[src/rtl/unsaved_sw_irq_master.sv]
// unsaved_sw_irq_master: Avalon-MM master servicing a 2-bit switch PIO.
// Arms the PIO irq mask, then per irq reads/clears edge_capture, reads levels, emits an event.
//
// Ports:
//   clk, reset_n        single clock, async active-low reset
//   irq                 level interrupt from the switch PIO
//   address/chipselect/read/write_n/writedata
//                       Avalon-MM request side toward the PIO
//   readdata/waitrequest/readdatavalid
//                       Avalon-MM response side (pipelined reads)
//   event_valid/event_ready/event_edges/event_level
//                       valid/ready event output toward the consumer
//   timeout_err         sticky readdatavalid-timeout flag
module unsaved_sw_irq_master #(
  parameter logic [1:0]  MASK_INIT = 2'b11,
  parameter int unsigned TIMEOUT   = 255
) (
  input  logic        clk,
  input  logic        reset_n,
  input  logic        irq,
  output logic [1:0]  address,
  output logic        chipselect,
  output logic        read,
  output logic        write_n,
  output logic [31:0] writedata,
  input  logic [31:0] readdata,
  input  logic        waitrequest,
  input  logic        readdatavalid,
  output logic        event_valid,
  input  logic        event_ready,
  output logic [1:0]  event_edges,
  output logic [1:0]  event_level,
  output logic        timeout_err
);

  localparam logic [1:0] A_DATA = 2'd0;
  localparam logic [1:0] A_MASK = 2'd2;
  localparam logic [1:0] A_EDGE = 2'd3;

  // Timeout fires on the cycle the counter would reach TIMEOUT.
  localparam logic [7:0] LP_LAST = 8'(TIMEOUT - 1);

  typedef enum logic [2:0] {
    INIT_MASK,
    IDLE,
    RD_CAP,
    WT_CAP,
    WR_CLR,
    RD_DAT,
    WT_DAT,
    PUSH
  } state_t;

  state_t      r_state;
  state_t      w_next;
  logic        r_armed;
  logic [7:0]  r_cnt;
  logic [1:0]  r_edges;
  logic [1:0]  r_level;
  logic        r_err;

  logic        w_cnt_clr;
  logic        w_cnt_inc;
  logic        w_cap_ld;
  logic        w_lvl_ld;
  logic        w_to;
  logic        w_unused_rd;

  assign w_unused_rd = ^readdata[31:2];

  // Next-state and datapath enables.
  always_comb begin
    w_next    = r_state;
    w_cnt_clr = 1'b0;
    w_cnt_inc = 1'b0;
    w_cap_ld  = 1'b0;
    w_lvl_ld  = 1'b0;
    w_to      = 1'b0;
    unique case (r_state)
      INIT_MASK: begin
        if (r_armed && !waitrequest) begin
          w_next = IDLE;
        end
      end
      IDLE: begin
        if (irq) begin
          w_next = RD_CAP;
        end
      end
      RD_CAP: begin
        if (!waitrequest) begin
          w_next    = WT_CAP;
          w_cnt_clr = 1'b1;
        end
      end
      WT_CAP: begin
        if (readdatavalid) begin
          w_cap_ld = 1'b1;
          // A zero capture is a spurious irq: nothing to clear.
          if (readdata[1:0] == 2'b00) begin
            w_next = IDLE;
          end else begin
            w_next = WR_CLR;
          end
        end else begin
          w_cnt_inc = 1'b1;
          if (r_cnt == LP_LAST) begin
            w_to   = 1'b1;
            w_next = IDLE;
          end
        end
      end
      WR_CLR: begin
        if (!waitrequest) begin
          w_next = RD_DAT;
        end
      end
      RD_DAT: begin
        if (!waitrequest) begin
          w_next    = WT_DAT;
          w_cnt_clr = 1'b1;
        end
      end
      WT_DAT: begin
        if (readdatavalid) begin
          w_lvl_ld = 1'b1;
          w_next   = PUSH;
        end else begin
          w_cnt_inc = 1'b1;
          if (r_cnt == LP_LAST) begin
            w_to   = 1'b1;
            w_next = IDLE;
          end
        end
      end
      PUSH: begin
        if (event_ready) begin
          w_next = IDLE;
        end
      end
      default: begin
        w_next = INIT_MASK;
      end
    endcase
  end

  // Bus outputs decode from state only.
  // r_armed keeps the mask write off the bus while reset is held.
  always_comb begin
    chipselect = 1'b0;
    read       = 1'b0;
    write_n    = 1'b1;
    address    = 2'd0;
    writedata  = 32'd0;
    unique case (r_state)
      INIT_MASK: begin
        if (r_armed) begin
          chipselect = 1'b1;
          write_n    = 1'b0;
          address    = A_MASK;
          writedata  = {30'd0, MASK_INIT};
        end
      end
      RD_CAP: begin
        chipselect = 1'b1;
        read       = 1'b1;
        address    = A_EDGE;
      end
      WR_CLR: begin
        chipselect = 1'b1;
        write_n    = 1'b0;
        address    = A_EDGE;
        writedata  = {30'd0, r_edges};
      end
      RD_DAT: begin
        chipselect = 1'b1;
        read       = 1'b1;
        address    = A_DATA;
      end
      default: begin
      end
    endcase
  end

  assign event_valid = (r_state == PUSH);
  assign event_edges = r_edges;
  assign event_level = r_level;
  assign timeout_err = r_err;

  always_ff @(posedge clk or negedge reset_n) begin
    if (!reset_n) begin
      r_state <= INIT_MASK;
      r_armed <= 1'b0;
    end else begin
      r_state <= w_next;
      r_armed <= 1'b1;
    end
  end

  always_ff @(posedge clk or negedge reset_n) begin
    if (!reset_n) begin
      r_cnt <= 8'd0;
    end else if (w_cnt_clr) begin
      r_cnt <= 8'd0;
    end else if (w_cnt_inc) begin
      r_cnt <= r_cnt + 8'd1;
    end
  end

  always_ff @(posedge clk or negedge reset_n) begin
    if (!reset_n) begin
      r_edges <= 2'd0;
      r_level <= 2'd0;
    end else begin
      if (w_cap_ld) begin
        r_edges <= readdata[1:0];
      end
      if (w_lvl_ld) begin
        r_level <= readdata[1:0];
      end
    end
  end

  always_ff @(posedge clk or negedge reset_n) begin
    if (!reset_n) begin
      r_err <= 1'b0;
    end else if (w_to) begin
      r_err <= 1'b1;
    end
  end

endmodule

[config.mk]
export PLATFORM = asap7
export DESIGN_NAME = unsaved_sw_irq_master
export DESIGN_NICKNAME = d
export VERILOG_FILES = /design/src/rtl/unsaved_sw_irq_master.sv
export SDC_FILE = /design/constraint.sdc
export NUM_CORES = 1
export LEC_CHECK = 0
export BUFFER_PORTS_ARGS = -buffer_cell BUFx4_ASAP7_75t_R
export CELL_PAD_IN_SITES_DETAIL_PLACEMENT = 0
export CELL_PAD_IN_SITES_GLOBAL_PLACEMENT = 1
export CORE_MARGIN = 3
export CORE_UTILIZATION = 35
export CORNER = TC
export DETAILED_ROUTE_END_ITERATION = 12
export HOLD_SLACK_MARGIN = 12.0
export PLACE_DENSITY_LB_ADDON = 0.1
export SYNTH_ARGS = -nofsm -noshare
export SYNTH_HDL_FRONTEND = slang
export SYNTH_SLANG_ARGS = --single-unit
[constraint.sdc]
# times in ps, capacitances in fF
create_clock -name clk -period 495 [get_ports clk]
set_input_delay 24.75 -clock clk [delete_from_list [all_inputs] [get_ports clk]]
set_output_delay 24.75 -clock clk [all_outputs]
set_load 2 [all_outputs]
==> results.cfg, run 1 <==
[worst_setup_path]
worst_setup_path_start_kind = register
crit_type = register to register
crit_arrival_ps = 354
rr_endpoint = r_cnt[6]
cp_cell_sequence = XNOR2x1, OR3x1, OR4x1, XOR2x2, AND2x2
ff2ff_setup_slack_ps = 172
r2r_cells = 5
reg2reg_from = r_state[2]
cp-end-kind = register
cp.buffers_inverters = 0
cp_slowest_cell = DFFASRHQNx1
crit_family = simple AND/OR/NAND/NOR gates
worstPathMaxFanout = 12
cp_data_required_time_ps = 526
crit_path_max_incr_delay_ps = 112

[placement]
hpwl_um = 366
gp_congestion = 0.494
io_buffers = 20

[final_layout]
drive_gt1_share_pct = 28.8
utilization_pct = 46.0
nets = 216
fillers = 266
diodes = 0
synthToLayoutAreaGrowth_pct = 21.4

[clock_tree]
cts.clk_slew.worst_paths_ps = 31
cts.sinks = 17
cts_buffer_depth = 2
cts_inserted_buffers = 3
clock_latency_ps = 46
post-cts-setup-buffers = 0
h-tree-depth = 1
cts-root-buf = BUFx2
cts_tree = built
cts_resized = 0

[timing]
worst_slew_pin_slew_ps = 122
relSlewSlack_pct = 61.7
rsz0062_at_grt = no
hold_violations = 0
finClkSkew_ps = 4.16
period_share_pct = 65.2
final-setup-viol-count = 0
setup_tns_ps = 0
hold_ws_ps = 18.1
fmax_mhz = 3100
slew_viol_final = 0
period_needed_ps = 323

[outcome]
status = finished, final reports clean

[power_and_ir_drop]
leakagePower_nw = 13.4
p_int_mw = 0.135
vdd_drop_max_v = 0.00174
seqPwrFrac_pct = 33.9
p_switching_mw = 0.0939
combinationalPowerShare_pct = 53.8
power_density_nw_per_um2 = 11100
p_sw_share_pct = 41.0
p_clk_share_pct = 12.3

[synthesis]
synth_top_area_cell = DFFASRHQNx1
synthCells = 136
yosys_warnings = 1
synth_top_area_share_pct = 38.0
synth_most_common_cell = BUFx2
ys_seq_area_share_pct = 38.0
avgSynthCellArea_um2 = 0.125
syn_area_um2 = 17.0
synth_seq_cells = 17
yosys-top-cells-area = DFFASRHQNx1 38%, BUFx2 13%, AND3x1 4.6%
netlist-cell-type-count = 30
synthFlopType = DFFASRHQNx1
async_reset_ff_share_pct = 100
synth_common_cells = 30 x BUFx2, 17 x DFFASRHQNx1, 11 x INVx1, 9 x AND3x1, 9 x AO21x1

[flow_run]
drv_cap = 0

[floorplanning]
ios = 81
num_rows = 24
die_x_um = 13.0
start_util_pct = 37.9
die_h_um = 13.0
coreArea_um2 = 44.8
dieArea_um2 = 168

[route]
vias_per_cell = 5.32
via_count = 1198
drt_iter0_markers = 15
drt-wirelength-per-cell_um = 1.91
postRouteAntennaNets = 0
drc = 0
firstDrtPassIters = 2
routed_wl_um = 430

[global_routing]
grt_pass1_wl_um = 640
grt_pass1_vias = 1132
overflow = 0
grt_max_degree = 18
grt.total_usage_pct = 3.06

[min_path]
hold_path_class = input pin to async pin
[power by group through the flow]
stage / sequential (mW) / clock [mW] / combinational [mW]
CTS: 0.0780 / 0.0287 / 0.125
detailed placement: 0.0791 / 0 / 0.124
floorplan: 0.0671 / 0 / 0.108
global placement: 0.0789 / 0 / 0.124
global route: 0.0796 / 0.0302 / 0.131
finish: 0.0776 / 0.0283 / 0.123
[per-layer routing]
metal / vias to the layer above / track usage (%) / share of wire [%] / routed length, um
M1: 455 / - / - / -
M2: 633 / 5.72 / 33 / 142
M3: 77 / 5.36 / 40 / 174
M4: 33 / 2.17 / 13 / 56
M5: 0 / 1.94 / 13 / 56
M6: 0 / 0 / 0 / 0
M7: - / 0 / 0 / 0
[layout make-up]
type                    instances  area, um2  share of cell area [%]
multi-input cells              72       7.36                    35.7
flip-flops and latches         17       6.44                    31.3
repair buffers                 24       2.33                    11.3
tie cells                      48       2.10                    10.2
well taps                      48       1.40                    6.79
inverters                      12      0.539                    2.62
clock buffers                   4      0.423                    2.05
[placed cells by master, fill, tap and decap left out, drive strengths merged]
cell | Yosys | routed
OR3 | 4 | 4
AND3 | 9 | 9
TIEHI | 1 | 18
OR2 | 3 | 3
AO21 | 9 | 9
OR4 | 4 | 4
NAND2 | 7 | 7
BUF | 33 | 28
INV | 12 | 12
DFFASRHQN | 17 | 17
NOR2 | 4 | 4
XOR2 | 2 | 2
OA211 | 3 | 3
OR5 | 1 | 1
AOI221 | 1 | 1
XNOR2 | 2 | 2
OAI21 | 6 | 6
TIELO | 1 | 30
AO32 | 1 | 1
OA21 | 5 | 5
AND2 | 7 | 7
AO221 | 1 | 1
AOI21 | 2 | 2
OAI22 | 1 | 1
[worst register-to-register path: cells and delay by family (launching register included)]
kind          cells  stage delay [ps]
xor+xnor          2               81
flops             1              112
simple gates      3              116
[flip-flops by register name, summed over array words and instances (netlist names)]
register and count:
event_edges 2, event_level 2, timeout_err 1, r_state 3
r_cnt 8, r_armed 1
[cells by family (layout without fill, tap and decap cells)]
group | Yosys count | after routing | share of synthesized area [%]
AOI/OAI and AO/OA | 29 | 29 | 18.8
xor gates and xnor gates | 4 | 4 | 3.87
DFF | 17 | 17 | 38.0
buffers and inverters | 45 | 40 | 18.1
other | 2 | 48 | 0.515
and+or+nand+nor | 39 | 39 | 20.7
[how the worst max path moves through the flow]
stage               depth (start not counted)        from  endpoint  slack [ps]
detailed placement                          5  r_state[2]  r_cnt[6]         178
CTS                                         5  r_state[2]  r_cnt[6]         171
finish                                      5  r_state[2]  r_cnt[6]         172
global route                                5  r_state[2]  r_cnt[6]         166
global placement                            5  r_state[2]  r_cnt[6]         178
floorplan                                   5  r_state[0]  r_cnt[6]         232
[stage by stage]
step                instance area, um2  power, mW  std cells  setup WS [ps]
detailed placement                19.9      0.203        217            178
finish                            20.6      0.229        225            172
floorplan                         19.0      0.175        182            232
global route                      20.6      0.241        225            166
CTS                               20.6      0.232        225            171
global placement                  19.9      0.202        217            178
[timing repair]
| item | CTS | global route |
|---|---|---|
| endpoints found under the hold margin | 21 | 0 |
| hold buffers | 4 | 0 |
| endpoints found under the setup margin | 0 | 0 |
No activity file was read; power rests on OpenSTA's default activity.
==> inputs of run 2 (changes only) <==
--- a/config.mk
+++ b/config.mk
@@ -9,7 +9,7 @@
 export CELL_PAD_IN_SITES_DETAIL_PLACEMENT = 0
 export CELL_PAD_IN_SITES_GLOBAL_PLACEMENT = 1
 export CORE_MARGIN = 3
-export CORE_UTILIZATION = 35
+export CORE_UTILIZATION = 29
 export CORNER = TC
 export DETAILED_ROUTE_END_ITERATION = 12
 export HOLD_SLACK_MARGIN = 12.0
==> constraint.sdc (replaced) <==
# times in ps, capacitances in fF
create_clock -name clk -period 290 [get_ports clk]
set_input_delay 14.5 -clock clk [delete_from_list [all_inputs] [get_ports clk]]
set_output_delay 14.5 -clock clk [all_outputs]
set_load 2 [all_outputs]
==> run 2 against run 1 <==
Effect of this change: register-to-register slack got worse by 150 ps; non-clock buffer count rose by 7; via count rose by 1.9%; flip-flop and latch count did not move; cell count rose by 5.8%; sequential share of layout area fell by 0.94 points; setup slack got worse by 160 ps; utilization fell by 7.7 points; first-iteration DRC count rose to 3.5 times the previous value.
==> results.cfg, run 2 (synthesized netlist as in run 1, its figures left out) <==
[route]
firstDrtPassIters = 2
drc = 0
vias_per_cell = 5.13
postRouteAntennaNets = 0
drt-wirelength-per-cell_um = 1.85
routed_wl_um = 441
drt_iter0_markers = 53
via_count = 1221

[worst_setup_path]
cp_slowest_cell = DFFASRHQNx1
cp-end-kind = primary output
cp_cell_sequence = BUFx3, NAND2x1, AND3x1, OA21x2, BUFx4
cp_data_required_time_ps = 276
crit_type = register to primary output
worstPathMaxFanout = 11
crit_family = flip-flops
ff2ff_setup_slack_ps = 19
rr_endpoint = r_cnt[3]
worstSetupStartpoint = r_state[2]
r2r_cells = 5
cp.buffers_inverters = 2
path_depth = 5
crit_path_max_incr_delay_ps = 73
crit_arrival_ps = 260
reg2reg_from = r_state[1]
crit_path_end = writedata[0]
worst_setup_path_start_kind = register

[min_path]
hold_path_class = input pin to register

[timing]
hold_violations = 0
slew_viol_final = 0
finClkSkew_ps = 4.50
period_share_pct = 94.6
final-setup-viol-count = 0
relSlewSlack_pct = 71.4
period_needed_ps = 274
worst_slew_pin_slew_ps = 91.5
setup_tns_ps = 0
fmax_mhz = 3640
rsz0062_at_grt = no

[clock_tree]
cts_tree = built
cts_resized = 0
cts_buffer_depth = 2
h-tree-depth = 1
cts.sinks = 17
clock_latency_ps = 45
cts.clk_slew.worst_paths_ps = 30
post-cts-setup-buffers = 0
cts-root-buf = BUFx2
postCtsHoldBufs = 5
cts_inserted_buffers = 3

[floorplanning]
dieArea_um2 = 186
coreArea_um2 = 55.5
num_rows = 27
die_x_um = 13.6
start_util_pct = 30.6
die_h_um = 13.6
ios = 81

[final_layout]
largest_reg_flops = 8
drive_gt1_share_pct = 31.5
layout.cells.non_filler = 238
fillers = 313
top_register = r_cnt
diodes = 0
nets = 223
multiInputGateArea_um2 = 7.36
reg_top3 = r_cnt: 8 flops, r_state: 3 flops
fin_area_um2 = 21.2
final_common_cell = TIELOx1
most-common-layout-cells = 30 x TIELOx1, 20 x BUFx4, 18 x TIEHIx1
synthToLayoutAreaGrowth_pct = 25.2
regArea_um2 = 6.44

[global_routing]
grt.total_usage_pct = 2.85
grt_max_degree = 18
grt_pass1_vias = 1207
grt_pass1_wl_um = 661
overflow = 0

[power_and_ir_drop]
power_density_nw_per_um2 = 18600
fin_total_pwr_mw = 0.394
vdd_drop_max_v = 0.00269
leakagePower_nw = 14.0

[flow_run]
drv_cap = 0

[placement]
placed_cells = 229
place_area_um2 = 20.6
io_buffers = 20
gp_congestion = 0.515
hpwl_um = 378

[outcome]
status = finished, final reports clean
-- run 2: cell types whose count changed in the layout (fill, tap and decap cells not counted) --
cell | previous run | this run
BUFx10 | 1 | 0
BUFx2 | 7 | 9
BUFx3 | 0 | 6
-- run 2: layer usage --
layer / track usage, % / wire (um)
M7: 0 / 0
M6: 0 / 0
M5: 1.50 / 38
M4: 2.64 / 79
M3: 4.78 / 169
M2: 5.30 / 153
-- run 2: worst min path at each step --
stage,from,endpoint,cells after the start
2_1_floorplan,reset_n,event_edges[0],0
3_3_place_gp,reset_n,r_armed,1
3_5_place_dp,reset_n,r_armed,1
4_1_cts,readdata[0],event_edges[0],3
5_1_grt,readdata[0],event_edges[0],3
6_report,readdata[0],event_edges[0],3
-- run 2: final cells by class --
| cell class | count | area share [%] |
|---|---|---|
| clock buffers | 4 | 1.37 |
| well taps | 54 | 7.41 |
| flip-flops and latches | 17 | 30.3 |
| inverters | 12 | 2.54 |
| repair buffers | 31 | 13.8 |
| multi-input cells | 72 | 34.7 |
| tie cells | 48 | 9.88 |
-- run 2: stage by stage --
step / setup slack, ps / hold WS (ps) / util [%]
2_1_floorplan: 27.2 / -6.66 / -
3_3_place_gp: 23.0 / 23.8 / 37.1
3_5_place_dp: 20.9 / 23.8 / 37.1
4_1_cts: 14.6 / 13.9 / 38.3
5_1_grt: 4.98 / 12.7 / 38.3
6_report: 15.5 / 15.7 / 38.3
-- run 2: power by group --
part           switching, mW  internal, mW
Combinational          0.116         0.126
Sequential            0.0248        0.0916
Clock                 0.0215        0.0141
Total                  0.162         0.232
-- run 2: worst min-delay path, cell delays in order --
cell and delay [ps]:
BUFx2 15, BUFx4 26, OA21x2 23
==> inputs of run 3 (changes only) <==
--- a/config.mk
+++ b/config.mk
@@ -5,11 +5,12 @@
 export SDC_FILE = /design/constraint.sdc
 export NUM_CORES = 1
 export LEC_CHECK = 0
+export ABC_AREA = 1
 export BUFFER_PORTS_ARGS = -buffer_cell BUFx4_ASAP7_75t_R
 export CELL_PAD_IN_SITES_DETAIL_PLACEMENT = 0
 export CELL_PAD_IN_SITES_GLOBAL_PLACEMENT = 1
 export CORE_MARGIN = 3
-export CORE_UTILIZATION = 29
+export CORE_UTILIZATION = 32
 export CORNER = TC
 export DETAILED_ROUTE_END_ITERATION = 12
 export HOLD_SLACK_MARGIN = 12.0
==> run 3 against run 2 <==
Effect of this change: worst hold slack better by 4.3 ps; largest cell class unchanged; highest routed layer unchanged; synthesized cell count is 38% higher; largest power group unchanged; critical endpoint is now address[1]; fmax is 0.49% higher.
==> results.cfg, run 3 <==
[outcome]
status = finished, final reports clean

[floorplanning]
start_util_pct = 33.4
dieArea_um2 = 208
die_x_um = 14.4
coreArea_um2 = 67.8
ios = 81
die_h_um = 14.4
num_rows = 30

[route]
drt-wirelength-per-cell_um = 1.74
firstDrtPassIters = 2
drt_iter0_markers = 40
drc = 0
routed_wl_um = 521
via_count = 1558
postRouteAntennaNets = 0
vias_per_cell = 5.21

[worst_setup_path]
cp.buffers_inverters = 2
cp_data_required_time_ps = 276
crit_type = register to primary output
crit_family = flip-flops
cp_cell_sequence = INVx1, AO21x1, NOR2x1, AO21x1, BUFx4
cp-end-kind = primary output
cp_slowest_cell = DFFASRHQNx1
crit_path_max_incr_delay_ps = 84
path_common_cell = AO21x1
worst_setup_path_start_kind = register
crit_arrival_ps = 259
worstPathMaxFanout = 5

[synthesis]
synth_top_area_share_pct = 28.4
yosys-top-cells-area = DFFASRHQNx1 28%, BUFx2 10%, OAI21x1 9.3%
synth_common_cells = 31 x BUFx2, 23 x INVx1, 18 x OAI21x1, 17 x DFFASRHQNx1, 16 x NOR2x1
avgSynthCellArea_um2 = 0.121
synthFlopType = DFFASRHQNx1
synth_most_common_cell = BUFx2
async_reset_ff_share_pct = 100
synthCells = 187
synth_top_area_cell = DFFASRHQNx1
synth_xor_area_share_pct = 0.708
netlist-cell-type-count = 31
synth_fa_ha_area_share_pct = 0
synth_simple_gate_area_share_pct = 27.9
synth_comb_area_leader = simple AND/OR/NAND/NOR gates
ys_seq_area_share_pct = 28.4
syn_area_um2 = 22.7
synth_seq_cells = 17
synth_compound_area_share_pct = 22.3
yosys_warnings = 1

[timing]
setup_tns_ps = 0
period_share_pct = 94.2
hold_violations = 0
slew_viol_final = 0
finClkSkew_ps = 4.57
rsz0062_at_grt = no
fin_ws_ps = 16.9
hold_ws_ps = 20.1
fmax_mhz = 3660
relSlewSlack_pct = 76.2
worst_slew_pin_slew_ps = 76.1
period_needed_ps = 273
final-setup-viol-count = 0

[power_and_ir_drop]
p_clk_share_pct = 10.0
leakagePower_nw = 19.3
combinationalPowerShare_pct = 69.6
p_switching_mw = 0.236
p_int_mw = 0.261
p_sw_share_pct = 47.6
vdd_drop_max_v = 0.00335
seqPwrFrac_pct = 20.5
power_density_nw_per_um2 = 18200

[placement]
hpwl_um = 458
io_buffers = 20
pre_cts_slack_ps = 9.61
gp_congestion = 0.526

[clock_tree]
cts-root-buf = BUFx2
clock_latency_ps = 47
cts_tree = built
cts.clk_slew.worst_paths_ps = 35
cts_buffer_depth = 2
h-tree-depth = 1
cts.sinks = 17
cts_inserted_buffers = 3

[final_layout]
reg_top3 = r_cnt: 8 flops, r_state: 3 flops
nets = 278
utilization_pct = 40.2
synthToLayoutAreaGrowth_pct = 20.3
top_register = r_cnt
largest_reg_flops = 8
final_common_cell = TIELOx1
most-common-layout-cells = 30 x TIELOx1, 23 x INVx1, 20 x BUFx4
diodes = 0
drive_gt1_share_pct = 27.6

[global_routing]
grt_max_degree = 18
grt_pass1_wl_um = 803
grt.total_usage_pct = 3.07
grt_pass1_vias = 1577
overflow = 0

[min_path]
hold_path_class = input pin to async pin

[flow_run]
drv_cap = 0
-- run 3: cell count changes in the layout (fill, tap and decap cells not counted), sizes merged, moves of 3 or more --
cell and change:
INV +15, AOI21 +7, NAND2 +12, OR3 -4, OR4 -4, BUF +8
NAND3 +8, OAI21 +12, AND2 -4, OR2 -3, NOR2 +13
-- run 3: power by group through the flow --
stage / Clock (mW) / Combinational (mW) / Sequential [mW]
2_1_floorplan: 0 / 0.282 / 0.101
3_3_place_gp: 0 / 0.330 / 0.109
3_5_place_dp: 0 / 0.332 / 0.109
4_1_cts: 0.0504 / 0.339 / 0.107
5_1_grt: 0.0525 / 0.366 / 0.103
6_report: 0.0496 / 0.346 / 0.102
-- run 3: path summary, 6_finish.rpt --
path	slack, ps	cells after the start	endpoint	start
max reg2reg	27	6	r_cnt[3]	r_state[2]
min reg2reg	67	2	timeout_err	timeout_err
min in group clk	21	5	r_state[0]	event_ready
min	20	4	r_cnt[5]	reset_n
max	17	5	address[1]	r_state[2]
max in group asynchronous	243	4	r_state[2]	reset_n
-- run 3: timing repair --
action                                  4_1_cts  5_1_grt
endpoints found under the setup margin        0        5
hold buffers                                  9        0
hold endpoints to repair                     23        0
resized for setup                             0        0
setup buffers                                 0        1
-- run 3: cell families (layout without fill, tap and decap cells) --
kind of cell / Yosys count / count (layout)
other: 2 / 48
AND/OR/NAND/NOR: 57 / 57
XOR/XNOR: 1 / 1
buffers and inverters: 64 / 70
flip-flops: 17 / 17
AO/OA/AOI/OAI: 46 / 46
-- run 3: area by class of cell --
class | instances | area, um2
multi-input cells | 104 | 11.5
fillers | 378 | 40.5
inverters | 27 | 1.37
flip-flops and latches | 17 | 6.44
tie cells | 48 | 2.10
well taps | 60 | 1.75
clock buffers | 4 | 0.423
repair buffers | 39 | 3.63
-- run 3: routing by layer --
layer | GRT usage (%) | routed length (um) | vias up
M1 | - | - | 617
M2 | 5.79 | 188 | 832
M3 | 5.52 | 220 | 81
M4 | 2.63 | 82 | 28
M5 | 1.24 | 30 | 0
M6 | 0 | 0 | 0
M7 | 0 | 0 | -
-- run 3: stage by stage --
stage,cell area (um2),std cells,power (mW)
6_report,27.3,299,0.497
5_1_grt,27.3,299,0.522
4_1_cts,27.1,298,0.497
3_5_place_dp,26.0,285,0.442
3_3_place_gp,26.0,285,0.440
2_1_floorplan,24.7,233,0.383
-- run 3: worst register-to-register path, stage by stage, from the launching register on --
cell and delay, ps:
DFFASRHQNx1 84, INVx1 33, NAND2x1 22, NAND3x2 30
BUFx3 43, NAND3x1 22, NAND2x2 15
